**config.mk**
```make
export PLATFORM = asap7
export DESIGN_NAME = bp_me_wb_master_bridge
export DESIGN_NICKNAME = d
export VERILOG_FILES = /design/src/rtl/bp_me_wb_master_bridge.sv
export SDC_FILE = /design/constraint.sdc
export NUM_CORES = 1
export LEC_CHECK = 0
export BUFFER_PORTS_ARGS = -buffer_cell BUFx2_ASAP7_75t_R
export CAP_MARGIN = 20
export CORE_MARGIN = 1.2
export CORE_UTILIZATION = 45
export CORNER = TC
export DETAILED_ROUTE_END_ITERATION = 7
export PLACE_DENSITY = 0.75
export SLEW_MARGIN = 5
export SYNTH_ARGS = -nofsm -noshare
export SYNTH_HDL_FRONTEND = slang
export SYNTH_SLANG_ARGS = --single-unit
```
**constraint.sdc**
```tcl
# times in ps, capacitances in fF
create_clock -name clk_i -period 820 [get_ports clk_i]
set_input_delay 41 -clock clk_i [delete_from_list [all_inputs] [get_ports clk_i]]
set_output_delay 41 -clock clk_i [all_outputs]
set_load 5 [all_outputs]
```
**src/rtl/bp_me_wb_master_bridge.sv**
```systemverilog
`default_nettype none
// ============================================================================
// Module      : bp_me_wb_master_bridge
// Description : Converts single-beat BedRock forward messages into one
//               classic (non-burst) Wishbone B4 cycle each, and returns one
//               single-beat reverse message per Wishbone acknowledge.
//               One transaction in flight at a time.
// Ports       : clk_i/reset_i          - clock, synchronous active-high reset
//               mem_fwd_*              - forward stream in (header/data/v/ready/last)
//               mem_rev_*              - reverse stream out (header/data/v/ready/last)
//               adr_o..bte_o, ack_i, dat_i - Wishbone classic master port
// Revision    : 1.0 - initial release
// ============================================================================
module bp_me_wb_master_bridge #(
    parameter  int paddr_width_p   = 40,
    parameter  int data_width_p    = 64,
    parameter  int payload_width_p = 16,
    localparam int hdr_width_lp    = 4 + 3 + paddr_width_p + payload_width_p,
    localparam int wb_adr_width_lp = paddr_width_p - 3,
    localparam int wb_sel_width_lp = data_width_p / 8
) (
    input  logic                       clk_i,
    input  logic                       reset_i,

    input  logic [hdr_width_lp-1:0]    mem_fwd_header_i,
    input  logic [data_width_p-1:0]    mem_fwd_data_i,
    input  logic                       mem_fwd_v_i,
    output logic                       mem_fwd_ready_and_o,
    input  logic                       mem_fwd_last_i,

    output logic [hdr_width_lp-1:0]    mem_rev_header_o,
    output logic [data_width_p-1:0]    mem_rev_data_o,
    output logic                       mem_rev_v_o,
    input  logic                       mem_rev_ready_and_i,
    output logic                       mem_rev_last_o,

    output logic [wb_adr_width_lp-1:0] adr_o,
    output logic [data_width_p-1:0]    dat_o,
    output logic                       cyc_o,
    output logic                       stb_o,
    output logic [wb_sel_width_lp-1:0] sel_o,
    output logic                       we_o,
    output logic [2:0]                 cti_o,
    output logic [1:0]                 bte_o,
    input  logic                       ack_i,
    input  logic [data_width_p-1:0]    dat_i
);

    typedef enum logic [1:0] {
        ST_IDLE = 2'd0,
        ST_BUS  = 2'd1,
        ST_REV  = 2'd2
    } state_e;

    state_e                     state_q;
    logic [hdr_width_lp-1:0]    hdr_q;
    logic [wb_adr_width_lp-1:0] adr_q;
    logic [data_width_p-1:0]    dat_q;
    logic [wb_sel_width_lp-1:0] sel_q;
    logic                       we_q;
    logic                       cyc_q;
    logic                       rev_v_q;
    logic [data_width_p-1:0]    rev_data_q;
    logic [2:0]                 off_q;
    logic [1:0]                 lg_q;

    // Last is always asserted by the producer; it carries no information here.
    logic unused_last;
    assign unused_last = mem_fwd_last_i;

    // Forward header fields: {payload, size, addr, msg_type}
    logic [3:0]               fwd_type;
    logic [paddr_width_p-1:0] fwd_addr;
    logic [2:0]               fwd_size;
    assign fwd_type = mem_fwd_header_i[3:0];
    assign fwd_addr = mem_fwd_header_i[4 +: paddr_width_p];
    assign fwd_size = mem_fwd_header_i[4+paddr_width_p +: 3];

    // log2 of the access size; any size code above 3 is a full dword
    logic [1:0]                 lg_d;
    logic [2:0]                 off_d;
    logic [wb_sel_width_lp-1:0] mask_d;
    logic [wb_sel_width_lp-1:0] sel_d;
    logic                       we_d;

    assign lg_d = fwd_size[2] ? 2'd3 : fwd_size[1:0];
    assign we_d = (fwd_type == 4'd1) || (fwd_type == 4'd3);

    // Offset is forced to natural alignment by dropping the sub-size bits
    always_comb begin
        off_d  = 3'd0;
        mask_d = 8'hFF;
        unique case (lg_d)
            2'd0: begin off_d = fwd_addr[2:0];          mask_d = 8'h01; end
            2'd1: begin off_d = {fwd_addr[2:1], 1'b0};  mask_d = 8'h03; end
            2'd2: begin off_d = {fwd_addr[2], 2'b00};   mask_d = 8'h0F; end
            default: begin off_d = 3'd0;                mask_d = 8'hFF; end
        endcase
    end

    assign sel_d = mask_d << off_d;

    // Replicate the lowest 2^lg bytes of v across the full dword
    function automatic logic [63:0] replicate(input logic [63:0] v, input logic [1:0] lg);
        logic [63:0] r;
        unique case (lg)
            2'd0:    r = {8{v[7:0]}};
            2'd1:    r = {4{v[15:0]}};
            2'd2:    r = {2{v[31:0]}};
            default: r = v;
        endcase
        return r;
    endfunction

    // Read data is brought down to byte lane 0 before replication
    logic [data_width_p-1:0] rd_shift_d;
    assign rd_shift_d = dat_i >> {off_q, 3'b000};

    always_ff @(posedge clk_i) begin
        if (reset_i) begin
            state_q    <= ST_IDLE;
            hdr_q      <= '0;
            adr_q      <= '0;
            dat_q      <= '0;
            sel_q      <= '0;
            we_q       <= 1'b0;
            cyc_q      <= 1'b0;
            rev_v_q    <= 1'b0;
            rev_data_q <= '0;
            off_q      <= 3'd0;
            lg_q       <= 2'd0;
        end else begin
            unique case (state_q)
                ST_IDLE: begin
                    // Ready is implied here: IDLE and reset deasserted
                    if (mem_fwd_v_i) begin
                        hdr_q   <= mem_fwd_header_i;
                        adr_q   <= fwd_addr[paddr_width_p-1:3];
                        sel_q   <= sel_d;
                        we_q    <= we_d;
                        dat_q   <= replicate(mem_fwd_data_i, lg_d);
                        off_q   <= off_d;
                        lg_q    <= lg_d;
                        cyc_q   <= 1'b1;
                        state_q <= ST_BUS;
                    end
                end
                ST_BUS: begin
                    if (ack_i) begin
                        cyc_q      <= 1'b0;
                        rev_v_q    <= 1'b1;
                        rev_data_q <= we_q ? '0 : replicate(rd_shift_d, lg_q);
                        state_q    <= ST_REV;
                    end
                end
                ST_REV: begin
                    if (mem_rev_ready_and_i) begin
                        rev_v_q <= 1'b0;
                        state_q <= ST_IDLE;
                    end
                end
                default: begin
                    cyc_q   <= 1'b0;
                    rev_v_q <= 1'b0;
                    state_q <= ST_IDLE;
                end
            endcase
        end
    end

    assign mem_fwd_ready_and_o = (state_q == ST_IDLE) & ~reset_i;

    assign mem_rev_header_o = hdr_q;
    assign mem_rev_data_o   = rev_data_q;
    assign mem_rev_v_o      = rev_v_q;
    assign mem_rev_last_o   = rev_v_q;

    assign adr_o = adr_q;
    assign dat_o = dat_q;
    assign cyc_o = cyc_q;
    assign stb_o = cyc_q;
    assign sel_o = sel_q;
    assign we_o  = we_q;
    assign cti_o = 3'b000;
    assign bte_o = 2'b00;

endmodule
`default_nettype wire

```
**asap7_excerpts/config.mk**
```make
# Some lines of asap7/config.mk
# The design's config.mk overrides what is set with ?=.
export DONT_USE_CELLS          = *x1p*_ASAP7* *xp*_ASAP7*
export DONT_USE_CELLS          += SDF* ICG*
export PLACE_DENSITY ?= 0.60
export MIN_ROUTING_LAYER       ?= M2
export MIN_CLK_ROUTING_LAYER   ?= M4
export MAX_ROUTING_LAYER       ?= M7
```
**asap7_excerpts/tech.lef**
```lef
# Some lines of asap7/lef/asap7_tech_1x_201209.lef
LAYER M2
  TYPE ROUTING ;
  DIRECTION HORIZONTAL ;
  WIDTH 0.018 ;
  PITCH 0.045 0.036 ;
END M2
LAYER M3
  TYPE ROUTING ;
  DIRECTION VERTICAL ;
  PITCH 0.036 ;
  WIDTH 0.018 ;
END M3
LAYER M4
  TYPE ROUTING ;
  DIRECTION HORIZONTAL ;
  PITCH 0.048 ;
  WIDTH 0.024 ;
END M4
LAYER M5
  TYPE ROUTING ;
  DIRECTION VERTICAL ;
  PITCH 0.048 ;
  WIDTH 0.024 ;
END M5
LAYER M6
  TYPE ROUTING ;
  DIRECTION HORIZONTAL ;
  PITCH 0.064 ;
  WIDTH 0.032 ;
END M6
LAYER M7
  TYPE ROUTING ;
  DIRECTION VERTICAL ;
  PITCH 0.064 ;
  WIDTH 0.032 ;
  TYPE ROUTING ;
  DIRECTION VERTICAL ;
END M7
# Some lines of asap7/lef/asap7sc7p5t_28_R_1x_220121a.lef
SITE asap7sc7p5t
  CLASS CORE ;
  SIZE 0.054 BY 0.270 ;
END asap7sc7p5t
```
**asap7_excerpts/setRC.tcl**
```tcl
# Some lines of asap7/setRC.tcl
# Resistance in kohm and capacitance in fF, per um of wire. Final timing uses extracted values instead.
set_layer_rc -layer M2 -resistance 4.62311E-02 -capacitance 1.84542E-01
set_layer_rc -layer M3 -resistance 3.63251E-02 -capacitance 1.53955E-01
set_layer_rc -layer M4 -resistance 2.03083E-02 -capacitance 1.89434E-01
set_layer_rc -layer M5 -resistance 1.93005E-02 -capacitance 1.71593E-01
set_layer_rc -layer M6 -resistance 1.18619E-02 -capacitance 1.76146E-01
set_layer_rc -layer M7 -resistance 1.25311E-02 -capacitance 1.47030E-01
set_wire_rc -signal -resistance 3.23151E-02 -capacitance 1.73323E-01
set_wire_rc -clock -resistance 5.13971E-02 -capacitance 1.44549E-01
```
**asap7_excerpts/cells.lib**
```liberty
/* Excerpt of the cell library that the flow read, with its values unchanged. It holds, for a
   selection of cell families, the type with the most instances after synthesis of the first run.
   Some cells of the worst setup path after layout of the first run are included. Delay tables are
   given for some arcs of that path, cut to the rows and columns near its slews and loads. Of an
   arc's conditions, only those that set its delay on the path are kept. All files have the units
   and conditions of the first. Other cells, attributes and tables are omitted. */
/* asap7/lib/NLDM/asap7sc7p5t_AO_RVT_TT_nldm_211120.lib.gz */
library (asap7sc7p5t_AO_RVT_TT_nldm_211120) {
  delay_model : table_lookup;
  capacitive_load_unit (1,ff);
  leakage_power_unit : "1pW";
  time_unit : "1ps";
  voltage_unit : "1V";
  input_threshold_pct_fall : 50;
  input_threshold_pct_rise : 50;
  nom_temperature : 25;
  nom_voltage : 0.7;
  output_threshold_pct_fall : 50;
  output_threshold_pct_rise : 50;
  slew_lower_threshold_pct_fall : 10;
  slew_lower_threshold_pct_rise : 10;
  slew_upper_threshold_pct_fall : 90;
  slew_upper_threshold_pct_rise : 90;
  operating_conditions (PVT_0P7V_25C) {
    process : 1;
    temperature : 25;
    voltage : 0.7;
  }
  lu_table_template (delay_template_7x7_x1) {
    variable_1 : input_net_transition;
    variable_2 : total_output_net_capacitance;
  }
  cell (AO221x1_ASAP7_75t_R) {
    area : 0.1458;
    pin (Y) {
      direction : output;
      function : "(A1 * A2) + (B1 * B2) + (C)";
      max_capacitance : 46.08;
      timing () {
        related_pin : "B1";
        timing_sense : positive_unate;
        timing_type : combinational;
        when : "(A1 * !A2 * B2 * !C)";
        cell_fall (delay_template_7x7_x1) {
          index_1 ("40, 80, 160");
          index_2 ("0.72, 1.44, 2.88");
          values ( \
            "36.5942, 40.2273, 46.1038", \
            "44.5394, 48.2305, 54.4412", \
            "55.5984, 59.5933, 65.8996" \
          );
        }
      }
    }
    pin (A1) {
      direction : input;
      capacitance : 0.47191;
      rise_capacitance : 0.464921;
      fall_capacitance : 0.47191;
    }
    pin (A2) {
      direction : input;
      capacitance : 0.437606;
      rise_capacitance : 0.435392;
      fall_capacitance : 0.437606;
    }
    pin (B1) {
      direction : input;
      capacitance : 0.517836;
      rise_capacitance : 0.517645;
      fall_capacitance : 0.517836;
    }
    pin (B2) {
      direction : input;
      capacitance : 0.484954;
      rise_capacitance : 0.484954;
      fall_capacitance : 0.479405;
    }
    pin (C) {
      direction : input;
      capacitance : 0.481658;
      rise_capacitance : 0.475252;
      fall_capacitance : 0.481658;
    }
  }
}
/* asap7/lib/NLDM/asap7sc7p5t_INVBUF_RVT_TT_nldm_220122.lib.gz */
library (asap7sc7p5t_INVBUF_RVT_TT_nldm_211120) {
  lu_table_template (delay_template_7x7_x1) {
    variable_1 : input_net_transition;
    variable_2 : total_output_net_capacitance;
  }
  cell (BUFx2_ASAP7_75t_R) {
    area : 0.0729;
    leakage_power () {
      value : 136.426;
    }
    pin (Y) {
      direction : output;
      function : "A";
      max_capacitance : 92.16;
    }
    pin (A) {
      direction : input;
      capacitance : 0.534279;
      rise_capacitance : 0.534279;
      fall_capacitance : 0.53423;
    }
  }
  cell (BUFx3_ASAP7_75t_R) {
    area : 0.08748;
    pin (Y) {
      direction : output;
      function : "A";
      max_capacitance : 92.16;
      timing () {
        related_pin : "A";
        timing_sense : positive_unate;
        timing_type : combinational;
        cell_rise (delay_template_7x7_x1) {
          index_1 ("160, 320");
          index_2 ("23.04, 46.08, 92.16");
          values ( \
            "72.6131, 103.187, 164.469", \
            "85.4655, 115.86, 176.886" \
          );
        }
      }
    }
    pin (A) {
      direction : input;
      capacitance : 0.62959;
      rise_capacitance : 0.62959;
      fall_capacitance : 0.629566;
    }
  }
  cell (INVx1_ASAP7_75t_R) {
    area : 0.04374;
    leakage_power () {
      value : 51.1588;
    }
    pin (Y) {
      direction : output;
      function : "!A";
      max_capacitance : 46.08;
      timing () {
        related_pin : "A";
        timing_sense : negative_unate;
        timing_type : combinational;
        cell_rise (delay_template_7x7_x1) {
          index_1 ("5, 10, 20, 40, 80");
          index_2 ("0.72, 1.44, 2.88, 5.76");
          values ( \
            "6.90715, 9.84125, 15.5755, 26.9756", \
            "8.69936, 11.6159, 17.3129, 28.738", \
            "11.5932, 15.2686, 21.1646, 32.4575", \
            "15.6899, 20.6986, 28.2361, 39.9619", \
            "21.0838, 28.1233, 38.7407, 54.3196" \
          );
        }
      }
    }
    pin (A) {
      direction : input;
      capacitance : 0.619928;
      rise_capacitance : 0.619928;
      fall_capacitance : 0.619647;
    }
  }
}
/* asap7/lib/NLDM/asap7sc7p5t_OA_RVT_TT_nldm_211120.lib.gz */
library (asap7sc7p5t_OA_RVT_TT_nldm_211120) {
  cell (OA211x2_ASAP7_75t_R) {
    area : 0.11664;
    leakage_power () {
      value : 158.446;
    }
    pin (Y) {
      direction : output;
      function : "(A1 * B * C) + (A2 * B * C)";
      max_capacitance : 92.16;
    }
    pin (A1) {
      direction : input;
      capacitance : 0.488092;
      rise_capacitance : 0.483123;
      fall_capacitance : 0.488092;
    }
    pin (A2) {
      direction : input;
      capacitance : 0.516908;
      rise_capacitance : 0.516651;
      fall_capacitance : 0.516908;
    }
    pin (B) {
      direction : input;
      capacitance : 0.393812;
      rise_capacitance : 0.393812;
      fall_capacitance : 0.387549;
    }
    pin (C) {
      direction : input;
      capacitance : 0.404454;
      rise_capacitance : 0.404454;
      fall_capacitance : 0.395856;
    }
  }
}
/* asap7/lib/NLDM/asap7sc7p5t_SEQ_RVT_TT_nldm_220123.lib */
library (asap7sc7p5t_SEQ_RVT_TT_nldm_220123) {
  lu_table_template (delay_template_7x7) {
    variable_1 : input_net_transition;
    variable_2 : total_output_net_capacitance;
  }
  cell (DFFHQNx1_ASAP7_75t_R) {
    area : 0.2916;
    leakage_power () {
      value : 229.737;
    }
    pin (QN) {
      direction : output;
      function : "IQN";
      max_capacitance : 46.08;
      timing () {
        related_pin : "CLK";
        timing_sense : non_unate;
        timing_type : rising_edge;
        cell_fall (delay_template_7x7) {
          index_1 ("10, 20, 40");
          index_2 ("1.44, 2.88, 5.76, 11.52");
          values ( \
            "52.3665, 60.6831, 73.1098, 93.7363", \
            "55.6394, 63.9543, 76.3841, 97.0178", \
            "61.2689, 69.5821, 82.014, 102.663" \
          );
        }
      }
    }
    pin (CLK) {
      direction : input;
      capacitance : 0.474736;
      rise_capacitance : 0.474467;
      fall_capacitance : 0.474736;
    }
    pin (D) {
      direction : input;
      capacitance : 0.558822;
      rise_capacitance : 0.558822;
      fall_capacitance : 0.555706;
    }
    ff (IQN,IQNN) {
      clocked_on : "CLK";
      next_state : "!D";
    }
  }
}
/* asap7/lib/NLDM/asap7sc7p5t_SIMPLE_RVT_TT_nldm_211120.lib.gz */
library (asap7sc7p5t_SIMPLE_RVT_TT_nldm_211120) {
  lu_table_template (delay_template_7x7_x1) {
    variable_1 : input_net_transition;
    variable_2 : total_output_net_capacitance;
  }
  cell (OR3x1_ASAP7_75t_R) {
    area : 0.08748;
    pin (Y) {
      direction : output;
      function : "(A) + (B) + (C)";
      max_capacitance : 46.08;
      timing () {
        related_pin : "B";
        timing_sense : positive_unate;
        timing_type : combinational;
        cell_rise (delay_template_7x7_x1) {
          index_1 ("10, 20, 40, 80");
          index_2 ("11.52, 23.04");
          values ( \
            "58.6513, 104.04", \
            "61.7936, 107.149", \
            "66.0511, 111.463", \
            "71.7245, 117.19" \
          );
        }
      }
    }
    pin (A) {
      direction : input;
      capacitance : 0.591509;
      rise_capacitance : 0.591509;
      fall_capacitance : 0.589412;
    }
    pin (B) {
      direction : input;
      capacitance : 0.553062;
      rise_capacitance : 0.541743;
      fall_capacitance : 0.553062;
    }
    pin (C) {
      direction : input;
      capacitance : 0.553348;
      rise_capacitance : 0.540973;
      fall_capacitance : 0.553348;
    }
  }
}
```
; The excerpt's cells in the synthesized netlist of the first run
[synth_cells_by_type]
columns = lib_cell, count, area_um2
row1 = INVx1, 275, 12.028
row2 = DFFHQNx1, 209, 60.944
row3 = BUFx2, 135, 9.842
row4 = OA211x2, 133, 15.513
row5 = AO221x1, 47, 6.853
row6 = OR3x1, 33, 2.887
row7 = BUFx3, 15, 1.312
row8 = types not in the excerpt (33), 689, 72.200
row9 = all cells, 1536, 181.579

; Cell delays on the worst setup path of the routed design of the first run
; With extracted wires. A load is pins plus wire; the timer also models wire resistance, so a delay can differ from the table's value at that load.
[layout_path_start]
path_kind = reg2reg
launch_clock_arrival_ps = 99.9
[layout_path_arcs]
columns = lib_cell, pins, edges, wire_delay_in_ps, input_slew_ps, load_fF, cell_delay_ps
row1 = DFFHQNx1, CLK to QN, rise to fall, 0.0, 14.9, 4.97, 71.1
row2 = INVx1, A to Y, fall to rise, 0.4, 50.6, 2.56, 29.1
row3 = OR3x1, B to Y, rise to rise, 0.1, 34.7, 22.11, 98.8
row4 = BUFx3, A to Y, rise to rise, 9.5, 215.5, 44.14, 93.8
row5 = AO21x1, B to Y, rise to rise, 22.6, 162.6, 3.23, 46.3
row6 = AOI221x1, C to Y, rise to fall, 0.6, 33.9, 1.39, 22.8
row7 = AO221x1, B1 to Y, fall to fall, 0.1, 55.2, 0.68, 39.4
row8 = BUFx2, A to Y, fall to fall, 0.1, 13.8, 0.83, 20.2
row9 = INVx1, A to Y, fall to rise, 0.1, 7.6, 0.85, 8.3
row10 = BUFx2, A to Y, rise to rise, 0.1, 10.3, 0.78, 17.5
[layout_capture]
arrival_time_ps = 580.8
required_time_ps = 908.1
setup_slack_ps = 327.3

==> results by group, run 1 <==
Outcome
  • Status: complete, no violations

Yosys
  • Top cells by count, synth: INVx1, DFFHQNx1, BUFx2
  • Synth area leader: DFFHQNx1
  • Yosys Warn Count: 1
  • Post-synthesis compound-gate area fraction: 0.343
  • Avg Cell Area, Syn: 0.118 um^2
  • Synth top area cells: DFFHQNx1, OA211x2, INVx1
  • Post-Synthesis Cell Area: 182 um^2
  • Ys async rst share: 0
  • Adder-cell share of the synthesized area: 0
  • Sequential cell area fraction in the yosys report: 0.336
  • Post-Syn Instances: 1536
  • Simple-gate share of the synthesized area: 0.185
  • Post-synth cell types: 40
  • Xor-xnor portion of the synthesized cell area: 0
  • Most frequent cell after synthesis: INVx1
  • Area share of the largest cell type after synthesis: 0.336
  • Post-synthesis register bit count: 209
  • Primary FF master, synth: DFFHQNx1
  • Main combinational cell family by area after synthesis: compound AO/OA/AOI/OAI gates

Routing
  • Wire length per cell: 2.57 um
  • DR iter-0 viols: 429
  • Routed vias: 16.9k
  • Remaining antenna violation count: 0
  • Router iterations before antenna repair: 5
  • Final wirelength: 5.78 mm
  • Remaining DRCs: 0
  • Via-to-Cell Ratio: 7.51

Die
  • Initial core utilization: 0.460
  • Die Ht: 22.5 um
  • Core Region: 395 um^2
  • Site row count: 73
  • Die area: 506 um^2
  • Die width: 22.5 um
  • I/O pin cnt: 444

Layout
  • Nets@finish: 2281
  • Reg area: 61.0 um^2
  • Filler Cell Count: 1932
  • Area of the multi-input gates: 95.9 um^2
  • Layout overhead on the synthesized area: 26.9%
  • Core Util, Final: 0.583
  • Fraction of layout cells with a size suffix above 1: 0.540
  • # diodes: 0

Critical path
  • CP peak stage delay: 99 ps
  • CP Capture Type: flip-flop
  • Startpoint types: flip-flop
  • Critical path type: flip-flop to flip-flop
  • CP cell instances: INVx1, OR3x1, BUFx3, AO21x1, AOI221x1, AO221x1, BUFx2, INVx1, BUFx2
  • Worst EP required: 908 ps
  • Worst path slowest cell: OR3x1
  • Worst EP arrival: 581 ps
  • Worst-path fanout max: 61

Timing
  • Max-slew headroom: 0.125
  • Period minus WS final: 493 ps
  • Fin. Hold Viols: 0
  • Clock Skews: 9.86 ps
  • RSZ-0062 raised after global routing: false
  • Final TNS setup: 0 ps
  • Max Slew Vio Count: 0
  • Slew of the pin with the lowest slew margin: 280 ps
  • Final worst path period share: 0.601
  • Highest Clock Rate: 2030 MHz
  • Final setup slack of the worst path: 327 ps
  • Final setup violating endpoints: 0

Clocking
  • Clock Sinks: 209
  • Post-CTS Setup Inserts: 0
  • Clk slew on worst S/H paths: 17 ps
  • CTS root buffer: BUFx4
  • Clock buffer depth: 3
  • CTS tree: built
  • Hold buffers post-CTS: 214
  • Cts repair resizes: 0
  • H-Tree Depth: 1
  • Total CTS buffers: 26
  • Worst-Skew Late Latency: 103 ps

Placed design
  • GPL Wtd Cong: 0.630
  • Final HPWL DP: 4.15 mm
  • IO buf count: 437
  • Place WS: 351 ps

Global route
  • Vias in the first global route: 15.1k
  • First-pass GRT wire length: 8.54 mm
  • GRT Total Usage: 0.131
  • Overflow after GRT: 0
  • Largest net degree at the start of global routing: 92

Power
  • P per Cell Area: 4130 nW/um^2
  • Worst IR Drop VDD: 1.42 mV
  • LEAKAGE: 204 nW

Flow run
  • Max-cap violation count: 0

Hold path
  • Hold Crit Class: input pin to flip-flop
metal layers:
metal	routed length [um]	share of wire	vias to the layer above	GRT usage
M7	0	0	-	0
M6	0	0	0	0
M5	336	0.058	2	0.0433
M4	803	0.14	296	0.0449
M3	2600	0.45	1452	0.251
M2	2040	0.35	8858	0.300
M1	-	-	6283	-
layout by cell type (no fill, tap or decap), drive strengths merged, types with 33 or more instances in the layout:
cell / count
BUF: 721
INV: 281
DFFHQN: 209
OA211: 133
NAND2: 109
AND2: 101
OR2: 85
AO21: 83
OA21: 65
AO221: 47
AOI21: 46
OR3: 33
path summary, 6_finish.rpt:
| path | startpoint | endpoint | slack [ps] | depth (start not counted) |
|---|---|---|---|---|
| setup / recovery | state_q[1] | dat_o[59] | 327 | 9 |
| hold / removal | mem_fwd_data_i[35] | dat_o[35] | 4 | 5 |
| setup reg to reg | state_q[1] | dat_o[59] | 327 | 9 |
| hold reg to reg | mem_rev_data_o[44] | mem_rev_data_o[44] | 53 | 1 |
power by group:
part	internal [W]	leakage, nW	switching (W)	total, W
combinational	0.000142	148	0.000192	0.000334
clock	0.000153	9.03	0.000114	0.000267
sequential	0.000339	47.0	0.0000120	0.000351
total	0.000634	204	0.000318	0.000952
flip-flops by register name, summed over array words and instances, names as in the netlist:
signal            cells
sel_o                 8
lg_q                  2
cyc_o                 1
mem_rev_data_o       64
we_o                  1
mem_rev_header_o     63
mem_rev_last_o        1
dat_o                64
state_q               2
off_q                 3
layout make-up:
cell class | instances | share of cell area
Sequential cell | 209 | 0.265
Tap cell | 146 | 0.0185
Multi-Input combinational cell | 888 | 0.416
Timing Repair Buffer | 674 | 0.216
Tie cell | 5 | 0.000949
Clock buffer | 47 | 0.0297
Inverter | 280 | 0.0537
Clock inverter | 1 | 0.000316
cell families (layout without fill, tap and decap cells):
group / Yosys count / count (layout)
flops: 209 / 209
buf+inv: 438 / 1002
simple gates: 380 / 380
other cells: 1 / 5
compound gates: 508 / 508
critical path: cells and delay by family, from the launching register on:
kind,cells,cell delay [ps]
AOI/OAI and AO/OA,3,108
buffers and inverters,5,169
DFF,1,71
and+or+nand+nor,1,99
metrics by stage:
| step | total power [W] | hold slack (ps) | instance area, um^2 | std cells |
|---|---|---|---|---|
| floorplan | 0.000601 | 47.7 | 182 | 1540 |
| global placement | 0.000666 | 52.2 | 207 | 1977 |
| detailed placement | 0.000669 | 52.6 | 207 | 1977 |
| CTS | 0.000946 | 0.271 | 229 | 2239 |
| global route | 0.000975 | -0.352 | 230 | 2250 |
| finish | 0.000952 | 3.81 | 230 | 2250 |
No activity file was read; power rests on OpenSTA's default activity.
==> run 2: changes to the inputs <==
--- a/config.mk
+++ b/config.mk
@@ -11,7 +11,7 @@
 export CORE_UTILIZATION = 45
 export CORNER = TC
 export DETAILED_ROUTE_END_ITERATION = 7
-export PLACE_DENSITY = 0.75
+export PLACE_DENSITY = 0.78
 export SLEW_MARGIN = 5
 export SYNTH_ARGS = -nofsm -noshare
 export SYNTH_HDL_FRONTEND = slang
==> constraint.sdc (replaced) <==
# times in ps, capacitances in fF
create_clock -name clk_i -period 400 [get_ports clk_i]
set_input_delay 20 -clock clk_i [delete_from_list [all_inputs] [get_ports clk_i]]
set_output_delay 20 -clock clk_i [all_outputs]
set_load 5 [all_outputs]
==> run 2 against run 1 <==
  * Cell area is 7.0% higher
  * Setup slack worse by 320 ps
  * Critical path depth is 1 lower
  * Maximum frequency is 27% higher
  * Register-to-register slack worse by 320 ps
  * Largest cell class unchanged
==> results by group, run 2 (synthesized netlist as in run 1, its figures left out) <==
Layout
  • Layout overhead on the synthesized area: 35.7%
  • Nets@finish: 2508
  • Reg area: 61.0 um^2
  • Core Util, Final: 0.624
  • Filler Cell Count: 1728
  • Most frequent cells in the layout: BUFx2, INVx1, DFFHQNx1
  • Fraction of layout cells with a size suffix above 1: 0.585
  • Commonest non-fill, non-tap cell in the layout: BUFx2
  • # diodes: 0
  • Area of the multi-input gates: 95.9 um^2

Die
  • Core Region: 395 um^2
  • Die Ht: 22.5 um
  • Die width: 22.5 um
  • I/O pin cnt: 444
  • Initial core utilization: 0.460
  • Site row count: 73
  • Die area: 506 um^2

Routing
  • M3 wire length: 2.94 mm
  • DR iter-0 viols: 433
  • Wire length per cell: 2.59 um
  • Via-to-Cell Ratio: 7.45
  • Remaining DRCs: 0
  • M2 wire length: 2.01 mm
  • Router iterations before antenna repair: 4
  • Final wirelength: 6.40 mm
  • Routed vias: 18.4k
  • Remaining antenna violation count: 0
  • M4 WL: 994 um

Timing
  • Final setup violating endpoints: 0
  • Max Slew Vio Count: 0
  • RSZ-0062 raised after global routing: false
  • Slew of the pin with the lowest slew margin: 178 ps
  • Final TNS setup: 0 ps
  • Hold_ws: 2.09 ps
  • Clock Skews: 12.0 ps
  • Period minus WS final: 388 ps
  • Max-slew headroom: 0.442
  • Highest Clock Rate: 2580 MHz
  • Final worst path period share: 0.970
  • Fin. Hold Viols: 0

Critical path
  • CP cell instances: BUFx6f, NAND2x1, OA21x2, AO32x1, OR4x1, OA211x2, AOI21x1, BUFx2
  • Worst R2R Path Depth: 8
  • Worst-path fanout max: 95
  • Setup crit start: off_q[0]
  • Critical path type: flip-flop to flip-flop
  • Worst r2r dst: mem_rev_data_o[63]
  • Worst setup path end: mem_rev_data_o[63]
  • CP Capture Type: flip-flop
  • Worst reg2reg setup slack: 12 ps
  • Worst EP required: 483 ps
  • Worst R2R Start: off_q[0]
  • Worst path slowest cell: DFFHQNx2
  • Worst EP arrival: 471 ps
  • Startpoint types: flip-flop
  • CP peak stage delay: 64 ps

Clocking
  • Clk slew on worst S/H paths: 17 ps
  • H-Tree Depth: 1
  • Clock buffer depth: 3
  • Cts repair resizes: 0
  • Post-CTS Setup Inserts: 0
  • CTS root buffer: BUFx4
  • Total CTS buffers: 25
  • Worst-Skew Late Latency: 103 ps
  • Clock Sinks: 209
  • CTS tree: built

Placed design
  • GPL Wtd Cong: 0.636
  • IO buf count: 437
  • Final HPWL DP: 4.27 mm

Global route
  • Largest net degree at the start of global routing: 96
  • Vias in the first global route: 16.4k
  • First-pass GRT wire length: 9.26 mm
  • GRT Total Usage: 0.143
  • Overflow after GRT: 0

Power
  • P per Cell Area: 7920 nW/um^2
  • Worst IR Drop VDD: 3.53 mV
  • LEAKAGE: 222 nW

Hold path
  • Hold Crit Class: input pin to flip-flop

Flow run
  • Max-cap violation count: 0

Outcome
  • Status: complete, no violations
## run 2: per-layer routing
metal / vias up / part of all wire / track usage
M5: 8 / 0.070 / 0.0549
M1: 6734 / - / -
M6: 0 / 0.00078 / 0
M2: 9339 / 0.31 / 0.313
M7: - / 0 / 0
M4: 381 / 0.16 / 0.0483
M3: 1959 / 0.46 / 0.283
## run 2: timing repair
| action | in CTS | in global routing |
|---|---|---|
| endpoints found under the setup margin | 0 | 0 |
| endpoints found under the hold margin | 180 | 28 |
| hold buffers | 409 | 22 |
## run 2: area by class of cell
class,count,area share
multi-input cells,888,0.389
repair buffers,902,0.271
clock inverters,1,0.000473
flip-flops and latches,209,0.247
tie cells,5,0.000887
inverters,280,0.0502
well taps,146,0.0173
clock buffers,43,0.0240
## run 2: worst min path at each step
stage / cells past startpoint / slack [ps] / end / from
floorplan: 2 / 27 / mem_rev_data_o[59] / dat_i[59]
global placement: 2 / 52 / state_q[0] / mem_fwd_v_i
detailed placement: 2 / 52 / state_q[0] / mem_fwd_v_i
CTS: 3 / -24 / dat_o[55] / mem_fwd_data_i[55]
global route: 5 / 0.4 / mem_rev_header_o[27] / mem_fwd_header_i[27]
finish: 5 / 2 / sel_o[0] / mem_fwd_header_i[5]
## run 2: through the flow
| stage | area (um^2) | cells | worst slack [ps] | total power (W) |
|---|---|---|---|---|
| floorplan | 182 | 1540 | 102 | 0.00123 |
| global placement | 209 | 1999 | 45.1 | 0.00137 |
| detailed placement | 209 | 1999 | 41.9 | 0.00138 |
| CTS | 245 | 2452 | 25.0 | 0.00193 |
| global route | 246 | 2474 | 4.63 | 0.00199 |
| finish | 246 | 2474 | 12.0 | 0.00195 |
## run 2: power breakdown
| group | internal, W | switching [W] |
|---|---|---|
| sequential | 0.000694 | 0.0000273 |
| clock | 0.000268 | 0.000224 |
| combinational | 0.000325 | 0.000413 |
| total | 0.00129 | 0.000665 |
## run 2: worst max-delay path, delay by kind of cell, from the launching register on
kind | cells | cell delay, ps
AO/OA/AOI/OAI | 4 | 119
AND/OR/NAND/NOR | 2 | 69
flip-flops | 1 | 64
buffers and inverters | 2 | 74
